<file path="src/rtl/debounce_edge_detector.sv">
// Debounce filter with registered level and one-cycle rise/fall pulses.
// Optional press counter enabled by defining DEBOUNCE_PRESS_COUNT_EN.
module debounce_edge_detector #(
  parameter int STABLE_CYCLES = 16,
  parameter int PRESS_W       = 8
) (
  input  logic               clk,
  input  logic               reset,
  input  logic               din,
  output logic               level,
  output logic               rise,
  output logic               fall
`ifdef DEBOUNCE_PRESS_COUNT_EN
  ,
  output logic [PRESS_W-1:0] press_count
`endif
);

  localparam int CNT_W = $clog2(STABLE_CYCLES + 1);
  localparam logic [CNT_W-1:0] CNT_LAST = CNT_W'(STABLE_CYCLES - 1);

  if (STABLE_CYCLES < 2 || STABLE_CYCLES > 65535 || PRESS_W < 1) begin : g_param_check
    $error("debounce_edge_detector: illegal parameter value");
  end

  typedef enum logic [1:0] {
    STABLE_LO,
    CHK_HI,
    STABLE_HI,
    CHK_LO
  } state_t;

  state_t           r_state;
  logic [CNT_W-1:0] r_cnt;
  logic             r_level;
  logic             r_rise;
  logic             r_fall;

  // The edge on which a new high level is accepted; shared by the FSM and press counter.
  logic w_accept_rise;
  assign w_accept_rise = (r_state == CHK_HI) && din && (r_cnt == CNT_LAST);

  // NOTE: non-blocking assignments keep every register updating from pre-edge values.
  always_ff @(posedge clk or posedge reset) begin
    if (reset) begin
      r_state <= STABLE_LO;
      r_cnt   <= '0;
      r_level <= 1'b0;
      r_rise  <= 1'b0;
      r_fall  <= 1'b0;
    end else begin
      r_rise <= 1'b0;
      r_fall <= 1'b0;
      case (r_state)
        STABLE_LO: begin
          if (din) begin
            r_state <= CHK_HI;
            r_cnt   <= CNT_W'(1);
          end else begin
            r_cnt <= '0;
          end
        end
        CHK_HI: begin
          if (!din) begin
            r_state <= STABLE_LO;
            r_cnt   <= '0;
          end else if (w_accept_rise) begin
            r_state <= STABLE_HI;
            r_level <= 1'b1;
            r_rise  <= 1'b1;
            r_cnt   <= '0;
          end else begin
            r_cnt <= r_cnt + CNT_W'(1);
          end
        end
        STABLE_HI: begin
          if (!din) begin
            r_state <= CHK_LO;
            r_cnt   <= CNT_W'(1);
          end else begin
            r_cnt <= '0;
          end
        end
        CHK_LO: begin
          if (din) begin
            r_state <= STABLE_HI;
            r_cnt   <= '0;
          end else if (r_cnt == CNT_LAST) begin
            r_state <= STABLE_LO;
            r_level <= 1'b0;
            r_fall  <= 1'b1;
            r_cnt   <= '0;
          end else begin
            r_cnt <= r_cnt + CNT_W'(1);
          end
        end
        default: begin
          r_state <= STABLE_LO;
          r_cnt   <= '0;
          r_level <= 1'b0;
        end
      endcase
    end
  end

  assign level = r_level;
  assign rise  = r_rise;
  assign fall  = r_fall;

`ifdef DEBOUNCE_PRESS_COUNT_EN
  logic [PRESS_W-1:0] r_press_count;

  // Wraps naturally at 2^PRESS_W; only reset clears it.
  always_ff @(posedge clk or posedge reset) begin
    if (reset) begin
      r_press_count <= '0;
    end else if (w_accept_rise) begin
      r_press_count <= r_press_count + PRESS_W'(1);
    end
  end

  assign press_count = r_press_count;
`endif

endmodule

</file>
<file path="config.mk">
export PLATFORM = ihp-sg13g2
export DESIGN_NAME = debounce_edge_detector
export DESIGN_NICKNAME = d
export VERILOG_FILES = /design/src/rtl/debounce_edge_detector.sv
export SDC_FILE = /design/constraint.sdc
export NUM_CORES = 1
export LEC_CHECK = 0
export BUFFER_PORTS_ARGS = -buffer_cell sg13g2_buf_2
export CAP_MARGIN = 10
export CORE_AREA = 18 18 81 84
export CTS_CLUSTER_SIZE = 4
export DETAILED_ROUTE_END_ITERATION = 12
export DIE_AREA = 0 0 99 102
export PLACE_DENSITY = 0.32
export SLEW_MARGIN = 20
export SYNTH_ARGS = -nofsm -noshare
export SYNTH_HDL_FRONTEND = slang
export SYNTH_SLANG_ARGS = --single-unit
</file>
<file path="constraint.sdc">
create_clock -name clk -period 1.1 [get_ports clk]
set_input_delay 0.275 -clock clk [delete_from_list [all_inputs] [get_ports clk]]
set_output_delay 0.275 -clock clk [all_outputs]
set_load 0.01 [all_outputs]
</file>
* Word-level counts from Yosys, hierarchy flattened
Index checks and enable logic that the tools add are counted.
** Storage, ports and cells
- Register bits :: 10
- Input port bits :: 3
- Output and inout bits :: 3
- Logic and storage cells :: 49
** Operators by class
- Add/subtract/negate cells :: 1
- Equal/unequal tests :: 12
- Mux-type cells :: 25
- Reduce and logical (&&, ||, !) cells :: 6
** Operator list (count)
- $mux 5 :: 4
- $pmux 5 s4 :: 1
- $mux 1 :: 12
- $mux 2 :: 6
- $ne 2x2->1 const B :: 6
- $pmux 2 s4 :: 1
- $ne 3x3->1 const B :: 2
- $add 5x1->5 const B :: 1
- $eq 5x4->1 const B :: 1
- $reduce_and 5->1 :: 1
- $eq 2x2->1 const B :: 2
- $reduce_and 4->1 :: 1
- $eq 2x1->1 const B :: 1
- $logic_and 1x1->1 :: 2
- $logic_not 2->1 :: 1
- $pmux 1 s2 :: 1
- $reduce_bool 2->1 :: 1

* Depth between registers and ports, before layout
Gate-level depths: netlist (run 1).
- Depth after elaboration :: 6
- Mapped depth :: 3
- Gate-level depth less buffers :: 3

* Worst setup path after synthesis (run 1)
OpenSTA, ideal clock, no wires.
- Kind :: reg2reg
- Start :: register r_cnt[0]
- End :: register r_state[1]
- Library setup time :: 123 ps
- Data arrival time :: 664 ps
- Data required time :: 977 ps
- Path slack :: 313 ps
- Cell stages (with the launch flop) :: 4
- Path buffers :: 0
- Period minus slack after synthesis :: 787 ps
- Cell sequence :: dfrbpq_1 nand3_1 nor2_1 mux2_2
** Between the ends
- Word-level cells in the longest chain between the ends :: 4
- Elaborated cells on any way between the ends :: 5
- Classes of those cells :: eq/ne: 3; reduce/logical: 2
** RTL lines
- start, declared :: line 34 : logic [CNT_W-1:0] r_cnt;
- start signal, assigned :: line 73 : r_cnt <= r_cnt + CNT_W'(1);
- start signal, assigned :: line 94 : r_cnt <= r_cnt + CNT_W'(1);
- $eq 5x4->1 (*) :: line 41, 88
- $logic_and 1x1->1 :: line 41 : assign w_accept_rise = (r_state == CHK_HI) && din && (r_cnt == CNT_LAST);
- $ne 3x3->1 (no source line)
- $reduce_and 4->1 (no source line) (*)
- end signal, assigned :: line 46 : r_state <= STABLE_LO;
- end signal, assigned :: line 86 : r_state <= STABLE_HI;
- end signal, assigned :: line 89 : r_state <= STABLE_LO;
- end, declared :: line 33 : state_t r_state;
Mark *: on every way between the ends. The rest lies on a longest branch, timed or not.
A chain may end at the register's enable or synchronous reset.

* Worst setup path after layout (run 1)
Ends and elaborated chain as after synthesis.

==> results of run 1 <==
final cells by class:
cell class / count / area (sq um)
clock buffers: 3 / 27.22
repair buffers: 6 / 54.43
flip-flops and latches: 10 / 489.9
multi-input cells: 23 / 250.4
inverters: 4 / 21.77
fillers: 285 / 3166
layer usage:
metal / up-vias / part of all wire (%) / routed length [um]
Metal5: - / 0 / 0
Metal4: 0 / 0.19 / 2
Metal3: 2 / 49 / 526
Metal2: 116 / 50 / 539
Metal1: 149 / - / -
through the flow:
| stage | hold WS (ns) | utilization (%) | cell area (sq um) | power, mW |
|---|---|---|---|---|
| 3_3_place_gp | 0.2735 | 20.36 | 816.5 | 0.5191 |
| 4_1_cts | 0.2862 | 21.04 | 843.7 | 0.6424 |
| 3_5_place_dp | 0.2737 | 20.36 | 816.5 | 0.5189 |
| 2_1_floorplan | 0.2540 | - | 762.0 | 0.5104 |
| 6_report | 0.2827 | 21.04 | 843.7 | 0.6350 |
| 5_1_grt | 0.2838 | 21.04 | 843.7 | 0.6632 |
flip-flops by register name, summed over array words and instances (netlist names):
register	count
fall	1
level	1
r_cnt	5
r_state	2
rise	1
kinds of logic after synthesis:
logic type,Yosys count,synth area share [%]
flops,10,64.29
mux,1,2.619
simple gates,14,17.86
xor+xnor,4,7.619
compound gates,4,4.762
buf+inv,4,2.857
worst register-to-register path, stage by stage, from the launching register on:
cell,delay [ns]
dfrbpq_1,0.24
nand3_1,0.20
nor2_1,0.15
mux2_2,0.21
power breakdown:
part           internal (mW)  total [mW]  switching, mW
registers              0.489       0.493        0.00420
clock network         0.0542       0.124         0.0700
logic                0.00713      0.0178         0.0106
total                  0.550       0.635         0.0848
how the worst max path moves through the flow:
stage          startpoint         end  slack, ns  cells past startpoint
2_1_floorplan    r_cnt[0]  r_state[1]       0.31                      3
5_1_grt          r_cnt[2]  r_state[1]       0.14                      3
4_1_cts          r_cnt[0]  r_state[1]       0.19                      3
3_5_place_dp     r_cnt[0]  r_state[1]       0.21                      3
3_3_place_gp     r_cnt[0]  r_state[1]       0.22                      3
6_report         r_cnt[0]  r_state[1]       0.19                      3
layout by cell type, fill, tap and decap left out, drive strengths merged:
cell type  Yosys  routed
dfrbpq        10      10
buf            0       9
nor2           6       6
inv            4       4
xnor2          3       3
o21ai          3       3
nand3b         2       2
nand3          2       2
nor4           2       2
a21oi          1       1
nand2b         1       1
nand2          1       1
xor2           1       1
mux2           1       1
==> results.md, run 1 <==
* Hold Path Class: register to register
* Worst clock skew at 0.001098 ns
* CP top delay family: simple AND/OR/NAND/NOR gates
* Via count at 267
* Worst Hold Launch: r_cnt[4]
* Antenna diodes at 0
* Initial antenna violation count at 0
* Die width at 99 um
* Count of final setup violators at 0
* Root Buffer: buf_2
* Synth area leaders: dfrbpq_1, nor2_1, xnor2_1
* CP peak stage delay at 0.24 ns
* Post-synth top cells: dfrbpq_1, nor2_1, inv_1
* Max Transition Viols Final at 0
* Yosys reg bits at 10
* Number of H-tree levels at 1
* Max-fanout violation count at 0
* Worst skew pair latency at 0.15 ns
* Placed Cells incl. Taps at 43
* Die Ht at 102 um
* Slew HR at 91.77%
* Final setup margin at 0.1932 ns
* Global routing usage on Metal4 at 0%
* Reg-to-reg endpoint: r_state[1]
* Actual slew at the worst max-slew pin at 0.2062 ns
* Crit path cell chain: nand3_1, nor2_1, mux2_2
* Final net count at 51
* Vias in the first global route at 287
* Arrival time worst endpoint at 0.95 ns
* Routability Congestion at 0.4516
* RSZ-0062 raised after global routing: false
* First-pass GRT wire length at 1.749 mm
* WL final at 1.068 mm
* Cell accounting for the most synthesized area: dfrbpq_1
* Pin count of the biggest net entering global routing at 7
* Overall Global Routing Usage at 1.742%
* Dpl hpwl at 835.8 um
* Post-Syn Instances at 37
* Setup CP Type: register to register
* Final hold viol count at 0
* Critical path required time at 1.14 ns
* Routed vias/inst at 5.804
* Hold_buf cts at 0
* Critical R2R Launch: r_cnt[0]
* Sink Count at 10
* Ratio of cells with drive above 1 in the final layout at 23.91%
* Unique cell type count in the Yosys netlist at 14
* Drc violations at 0
* Top Usage Layer GRT: Metal3
* Status: finished clean
* Post-route ant nets at 0
* Number of buffers created by CTS at 3
* Crit Path Max Fanout at 5
* Core box area at 4010 sq um
* WHS Endpoint: r_cnt[4]
* Starting Density at 19.00%
* Total grt overflow at 0
* Worst-path clk slew at 0.06 ns
* Post_cts resized at 0
* Io pins at 6
* # Taps at 0
* Die ar. at 10100 sq um
* Post-CTS setup buffers at 0
* Initial DRC Count at 6
* Main synth FF type: dfrbpq_1
* Most common cell in the netlist: dfrbpq_1
* Period utilisation layout at 82.44%
* Cell depth of the worst flop-to-flop path at 3
* Wire per inst at 23.22 um
* Flop2flop setup slack at 0.19 ns
* Final min period at 0.9068 ns
* Critical Path Slowest Stage Cell: dfrbpq_1
* Pwr/cell area at 752.6 nW/um^2
* CTS tree: built
* Maximum vdd drop at 0.006163 V
* Mapped Nets at 40
* Ys Warns at 1
* Synth Cell Area at 762.0 sq um
* Non-Filler Instances at 46
* Achievable Freq at 1103 MHz
* Grt Metal2 use at 3.385%
* Startpoint type of the worst setup path: register
* Max cap viols at 0
* Crit end category: register
* Max Root-Sink Buffers at 2
* Worst hold path stage count at 2
* Sequential area share after synthesis at 64.29%
* Avg Inst Size Synth at 20.60 sq um
* Leakage at 199.8 nW
* Proportion of netlist area held by the largest area contributor at 64.29%
* Row count at 17
* IO Port Bufs at 5
* Metal3 Resource Use GR at 3.530%
* TritonRoute pass-1 iters at 3
* Area grow syn2layout at 10.71%
* Worst path buffer plus inverter count at 0
* Setup TNS at 0 ns
* Place WS at 0.2131 ns
(Power assumes the default switching activity.)
==> run 2, diff against run 1 <==
clock period = 0.88 ns   (was 1.1 ns; I/O delays follow)
==> run 2 against run 1 <==
  * Largest cell class unchanged
  * Die area is the same
  * First-iteration DRC count grew to 4.2 times the previous value
  * Sequential power grew 25%
  * Core utilization grew 1.3 points
  * Critical endpoint unchanged
  * Sequential share of layout area shrank 3.4 points
==> results.md, run 2 (same netlist as run 1, synthesis figures left out) <==
* CTS tree: built
* Pin count of the biggest net entering global routing at 8 (+1)
* Post-place instance area at 860.0 sq um (+5.3%)
* Hold Path Class: input port to register
* RSZ-0062 raised after global routing: true
* Crit Path Max Fanout at 3 (-2)
* Maximum vdd drop at 0.0008828 V (-86%)
* Die ar. at 10100 sq um (unchanged)
* Worst path buffer plus inverter count at 1 (+1)
* Final hold viol count at 0 (unchanged)
* Max Transition Viols Final at 0 (unchanged)
* Count of final setup violators at 0 (unchanged)
* Routability Congestion at 0.4516 (unchanged)
* Most frequent cells in the layout: dfrbpq_1, buf_2, nor2_1
* Sink Count at 10 (unchanged)
* WHS Endpoint: fall
* Largest regs: r_cnt (5), r_state (2)
* Worst hold path stage count at 2 (unchanged)
* Reg-to-reg endpoint: r_state[1]
* Initial DRC Count at 25 (+19)
* Leakage at 195.0 nW (-2.4%)
* Max cap viols at 0 (unchanged)
* Arrival time worst endpoint at 0.91 ns (-0.04 ns)
* Critical Path Slowest Stage Cell: dfrbpq_1
* TritonRoute pass-1 iters at 2 (-1)
* Achievable Freq at 1166 MHz (+5.7%)
* Final net count at 56 (+9.8%)
* Max-fanout violation count at 0 (unchanged)
* Fillers at 287 (+0.70%)
* # Taps at 0 (unchanged)
* Io pins at 6 (unchanged)
* Area grow syn2layout at 17.62%
* IO Port Bufs at 5 (unchanged)
* Dpl hpwl at 960.9 um (+15%)
* Number of H-tree levels at 1 (unchanged)
* Routed vias/inst at 5.627 (-3.0%)
* Startpoint type of the worst setup path: register
* Antenna diodes at 0 (unchanged)
* WL final at 1.189 mm (+11%)
* First-pass GRT wire length at 2.052 mm (+17%)
* Final min period at 0.8578 ns (-0.04900 ns)
* CP top delay family: simple AND/OR/NAND/NOR gates
* CP peak stage delay at 0.21 ns (-0.03 ns)
* Setup CP Type: register to register
* Crit path cell chain: nand3b_1, buf_1, nor2_1, mux2_2
* Die Ht at 102 um (unchanged)
* Hold WS at 0.2299 ns (-0.05284 ns)
* Placed Cells incl. Taps at 47 (+9.3%)
* Cell depth of the worst flop-to-flop path at 4 (+1)
* Initial antenna violation count at 0 (unchanged)
* Footprint of the multi-input gates at 250.4 sq um (unchanged)
* Die width at 99 um (unchanged)
* Overall Global Routing Usage at 2.023% (+0.28 points)
* Total grt overflow at 0 (unchanged)
* Root Buffer: buf_2
* Post-route ant nets at 0 (unchanged)
* Biggest register: r_cnt
* Core box area at 4010 sq um (unchanged)
* Starting Density at 19.00% (unchanged)
* Largest register FFs at 5 (unchanged)
* Row count at 17 (unchanged)
* Vias in the first global route at 319 (+11%)
* Drc violations at 0 (unchanged)
* Period utilisation layout at 97.48% (+15 points)
* Worst Hold Launch: din
* Critical path required time at 0.93 ns (-0.21 ns)
* Commonest non-fill, non-tap cell in the layout: dfrbpq_1
* Design area at 896.3 sq um (+6.2%)
* Wire per inst at 23.31 um (+0.41%)
* Critical R2R Launch: r_cnt[2]
* Actual slew at the worst max-slew pin at 0.1343 ns (-0.07191 ns)
* Non-Filler Instances at 51 (+11%)
* Flop2flop setup slack at 0.02 ns (-0.17 ns)
* Number of buffers created by CTS at 3 (unchanged)
* Max Root-Sink Buffers at 2 (unchanged)
* Pwr/cell area at 896.1 nW/um^2 (+19%)
* Worst skew pair latency at 0.16 ns (about the same)
* Status: finished clean
* Via count at 287 (+7.5%)
* Hold_buf cts at 0 (unchanged)
* Storage cell area at 489.9 sq um (unchanged)
* Worst clock skew at 0.001527 ns (+0.0004296 ns)
* Slew HR at 94.64% (+2.9 points)
* Crit end category: register
* Ratio of cells with drive above 1 in the final layout at 23.53% (-0.38 points)
* Worst-path clk slew at 0.06 ns (about the same)
* Post-layout util at 22.35% (+1.3 points)
## run 2: cell count changes in the layout (fill, tap and decap cells not counted)
cell / previous run / this run
buf_1: 0 / 4
buf_8: 0 / 1
## run 2: how the worst max path moves through the flow
stage	from	end	slack [ns]	cells after the start
finish	r_cnt[2]	r_state[1]	0.02	4
global route	r_cnt[2]	r_state[1]	-0.05	4
CTS	r_cnt[2]	level	0.0009	4
detailed placement	r_cnt[2]	level	0.02	4
global placement	r_cnt[2]	level	0.09	4
floorplan	r_cnt[0]	r_state[1]	0.09	3
## run 2: timing repair
| action | 4_1_cts | 5_1_grt |
|---|---|---|
| cloned | 0 | 0 |
| pin swaps | 1 | 1 |
| setup endpoints to repair | 1 | 1 |
| gates resized for setup | 1 | 0 |
| setup buffers | 0 | 1 |
## run 2: power breakdown
part / internal [mW] / switching, mW
Combinational: 0.0137 / 0.0169
Clock: 0.0677 / 0.0899
Sequential: 0.611 / 0.00383
Total: 0.692 / 0.111
## run 2: final cells by class
type                    count  share of cell area [%]
repair buffers             11                   11.94
clock buffers               3                   3.036
multi-input cells          23                   27.94
inverters                   4                   2.429
flip-flops and latches     10                   54.66
## run 2: layer usage
| layer | global-route usage, % | vias to the layer above | routed length [um] | share of wire, % |
|---|---|---|---|---|
| Metal5 | 0 | - | 0 | 0 |
| Metal4 | 0 | 0 | 0 | 0 |
| Metal3 | 3.047 | 0 | 529 | 44 |
| Metal2 | 5.266 | 125 | 660 | 56 |
| Metal1 | - | 162 | - | - |
## run 2: through the flow
step           worst slack (ns)  power (mW)   TNS, ns
6_report                0.02218      0.8032         0
5_1_grt                -0.04950      0.8350  -0.09039
4_1_cts               0.0008881      0.8078         0
3_5_place_dp            0.02358      0.6551         0
3_3_place_gp            0.09187      0.6547         0
2_1_floorplan           0.09266      0.6380         0
==> run 3, diff against run 2 <==
CELL_PAD_IN_SITES_DETAIL_PLACEMENT = 0   (was default)
CELL_PAD_IN_SITES_GLOBAL_PLACEMENT = 2   (was default)
PLACE_DENSITY = 0.42   (was 0.32)
==> run 3 against run 2 <==
  * Register-to-register slack improved by 0.05 ns
  * Critical path type unchanged
  * Largest power group unchanged
  * Global-route usage fell by 0.16 points
  * Sequential power barely moved
==> results.md, run 3 (same netlist as run 1, synthesis figures left out) <==
* # Taps at 0 (unchanged)
* Max Root-Sink Buffers at 2 (unchanged)
* Total grt overflow at 0 (unchanged)
* Pin count of the biggest net entering global routing at 9 (+1)
* Fillers at 292 (+1.7%)
* Wire per inst at 22.26 um (-4.5%)
* Dpl hpwl at 903.8 um (-5.9%)
* Max-fanout violation count at 0 (unchanged)
* Hold_buf cts at 0 (unchanged)
* Max cap viols at 0 (unchanged)
* Status: finished clean
* Initial antenna violation count at 0 (unchanged)
* Core box area at 4010 sq um (unchanged)
* Leakage at 196.3 nW (+0.70%)
* Biggest register: r_cnt
* Largest regs: r_cnt (5), r_state (2)
* Post-place instance area at 845.5 sq um (-1.7%)
* Area grow syn2layout at 14.76%
* Max Transition Viols Final at 0 (unchanged)
* Ratio of cells with drive above 1 in the final layout at 24.00% (+0.47 points)
* Setup CP Type: register to register
* Pwr/cell area at 907.6 nW/um^2 (+1.3%)
* Initial DRC Count at 11 (-56%)
* Crit end category: register
* First-pass GRT wire length at 1.872 mm (-8.8%)
* Post-CTS setup buffers at 0 (unchanged)
* Slew HR at 94.55% (about the same)
* Largest register FFs at 5 (unchanged)
* Maximum vdd drop at 0.003233 V (+270%)
* Die width at 99 um (unchanged)
* Worst clock skew at 0.004018 ns (+0.002491 ns)
* Drc violations at 0 (unchanged)
* Row count at 17 (unchanged)
* Routed vias/inst at 5.920 (+5.2%)
* Antenna diodes at 0 (unchanged)
* Hold Path Class: input port to register
* Period utilisation layout at 91.34% (-6.1 points)
* Crit Path Max Fanout at 3 (unchanged)
* Worst-path clk slew at 0.05 ns (about the same)
* Design area at 874.5 sq um (-2.4%)
* Actual slew at the worst max-slew pin at 0.1367 ns (+0.002340 ns)
* Number of H-tree levels at 1 (unchanged)
* Critical path required time at 0.92 ns (about the same)
* Achievable Freq at 1244 MHz (+6.7%)
* Vias in the first global route at 303 (-5.0%)
* Worst skew pair latency at 0.16 ns (about the same)
* Tot Pwr at 793.7 uW (-1.2%)
* WL final at 1.113 mm (-6.4%)
* Count of final setup violators at 0 (unchanged)
* Final min period at 0.8038 ns (-0.05399 ns)
* Final hold viol count at 0 (unchanged)
* Most frequent cells in the layout: buf_2, dfrbpq_1, nor2_1
* Starting Density at 19.00% (unchanged)
* CTS tree: built
* Startpoint type of the worst setup path: register
* IO Port Bufs at 5 (unchanged)
* Io pins at 6 (unchanged)
* Number of buffers created by CTS at 3 (unchanged)
* Die Ht at 102 um (unchanged)
* Overall Global Routing Usage at 1.867% (-0.16 points)
* Final net count at 55 (-1.8%)
* Sink Count at 10 (unchanged)
* Post-route ant nets at 0 (unchanged)
* TritonRoute pass-1 iters at 4 (+2)
* Arrival time worst endpoint at 0.84 ns (-0.07 ns)
* Hold WS at 0.2374 ns (+0.007550 ns)
* Root Buffer: buf_2
* RSZ-0062 raised after global routing: false
* Routability Congestion at 0.4515 (about the same)
* Post-layout util at 21.81% (-0.54 points)
* Setup TNS at 0 ns (unchanged)
* Via count at 296 (+3.1%)
* Die ar. at 10100 sq um (unchanged)
-- run 3: timing repair --
| item | CTS | global route |
|---|---|---|
| endpoints found under the setup margin | 0 | 1 |
| resized for setup | 0 | 1 |
| endpoints found under the hold margin | 0 | 0 |
-- run 3: worst paths after layout --
check	start	to	slack, ns	cells past startpoint
min in group asynchronous	reset	fall	0.29	2
worst min-delay path	din	fall	0.24	2
worst max register to register	r_cnt[2]	level	0.08	4
max in group asynchronous	reset	r_cnt[3]	0.39	3
worst max-delay path	r_cnt[2]	level	0.08	4
worst min register to register	r_cnt[4]	r_cnt[4]	0.28	2
-- run 3: metrics by stage --
| step | worst slack (ns) | cells |
|---|---|---|
| 2_1_floorplan | 0.09266 | 37 |
| 3_3_place_gp | 0.05352 | 47 |
| 3_5_place_dp | 0.07290 | 47 |
| 4_1_cts | 0.04959 | 50 |
| 5_1_grt | 0.006447 | 50 |
| 6_report | 0.07618 | 50 |
-- run 3: area by class of cell --
class	count	area [sq um]	area share, %
multi-input cells	23	250.4	28.63
clock buffers	3	27.22	3.112
flip-flops and latches	10	489.9	56.02
repair buffers	10	85.28	9.751
inverters	4	21.77	2.490
-- run 3: per-layer routing --
| layer | up-vias | wire (um) | track usage [%] |
|---|---|---|---|
| Metal1 | 157 | - | - |
| Metal2 | 131 | 628 | 4.843 |
| Metal3 | 6 | 470 | 2.824 |
| Metal4 | 2 | 9 | 0 |
| Metal5 | - | 5 | 0 |
-- run 3: critical path, stage by stage (launching register included) --
cell and delay [ns]:
dfrbpq_1 0.21, nand3b_1 0.13, buf_2 0.12, nor4_2 0.14, nand3b_1 0.10
-- run 3: power breakdown --
| group | total [mW] | switching (mW) | internal, mW |
|---|---|---|---|
| logic | 0.0264 | 0.0157 | 0.0107 |
| clock network | 0.153 | 0.0850 | 0.0676 |
| registers | 0.615 | 0.00346 | 0.611 |
| total | 0.794 | 0.104 | 0.689 |
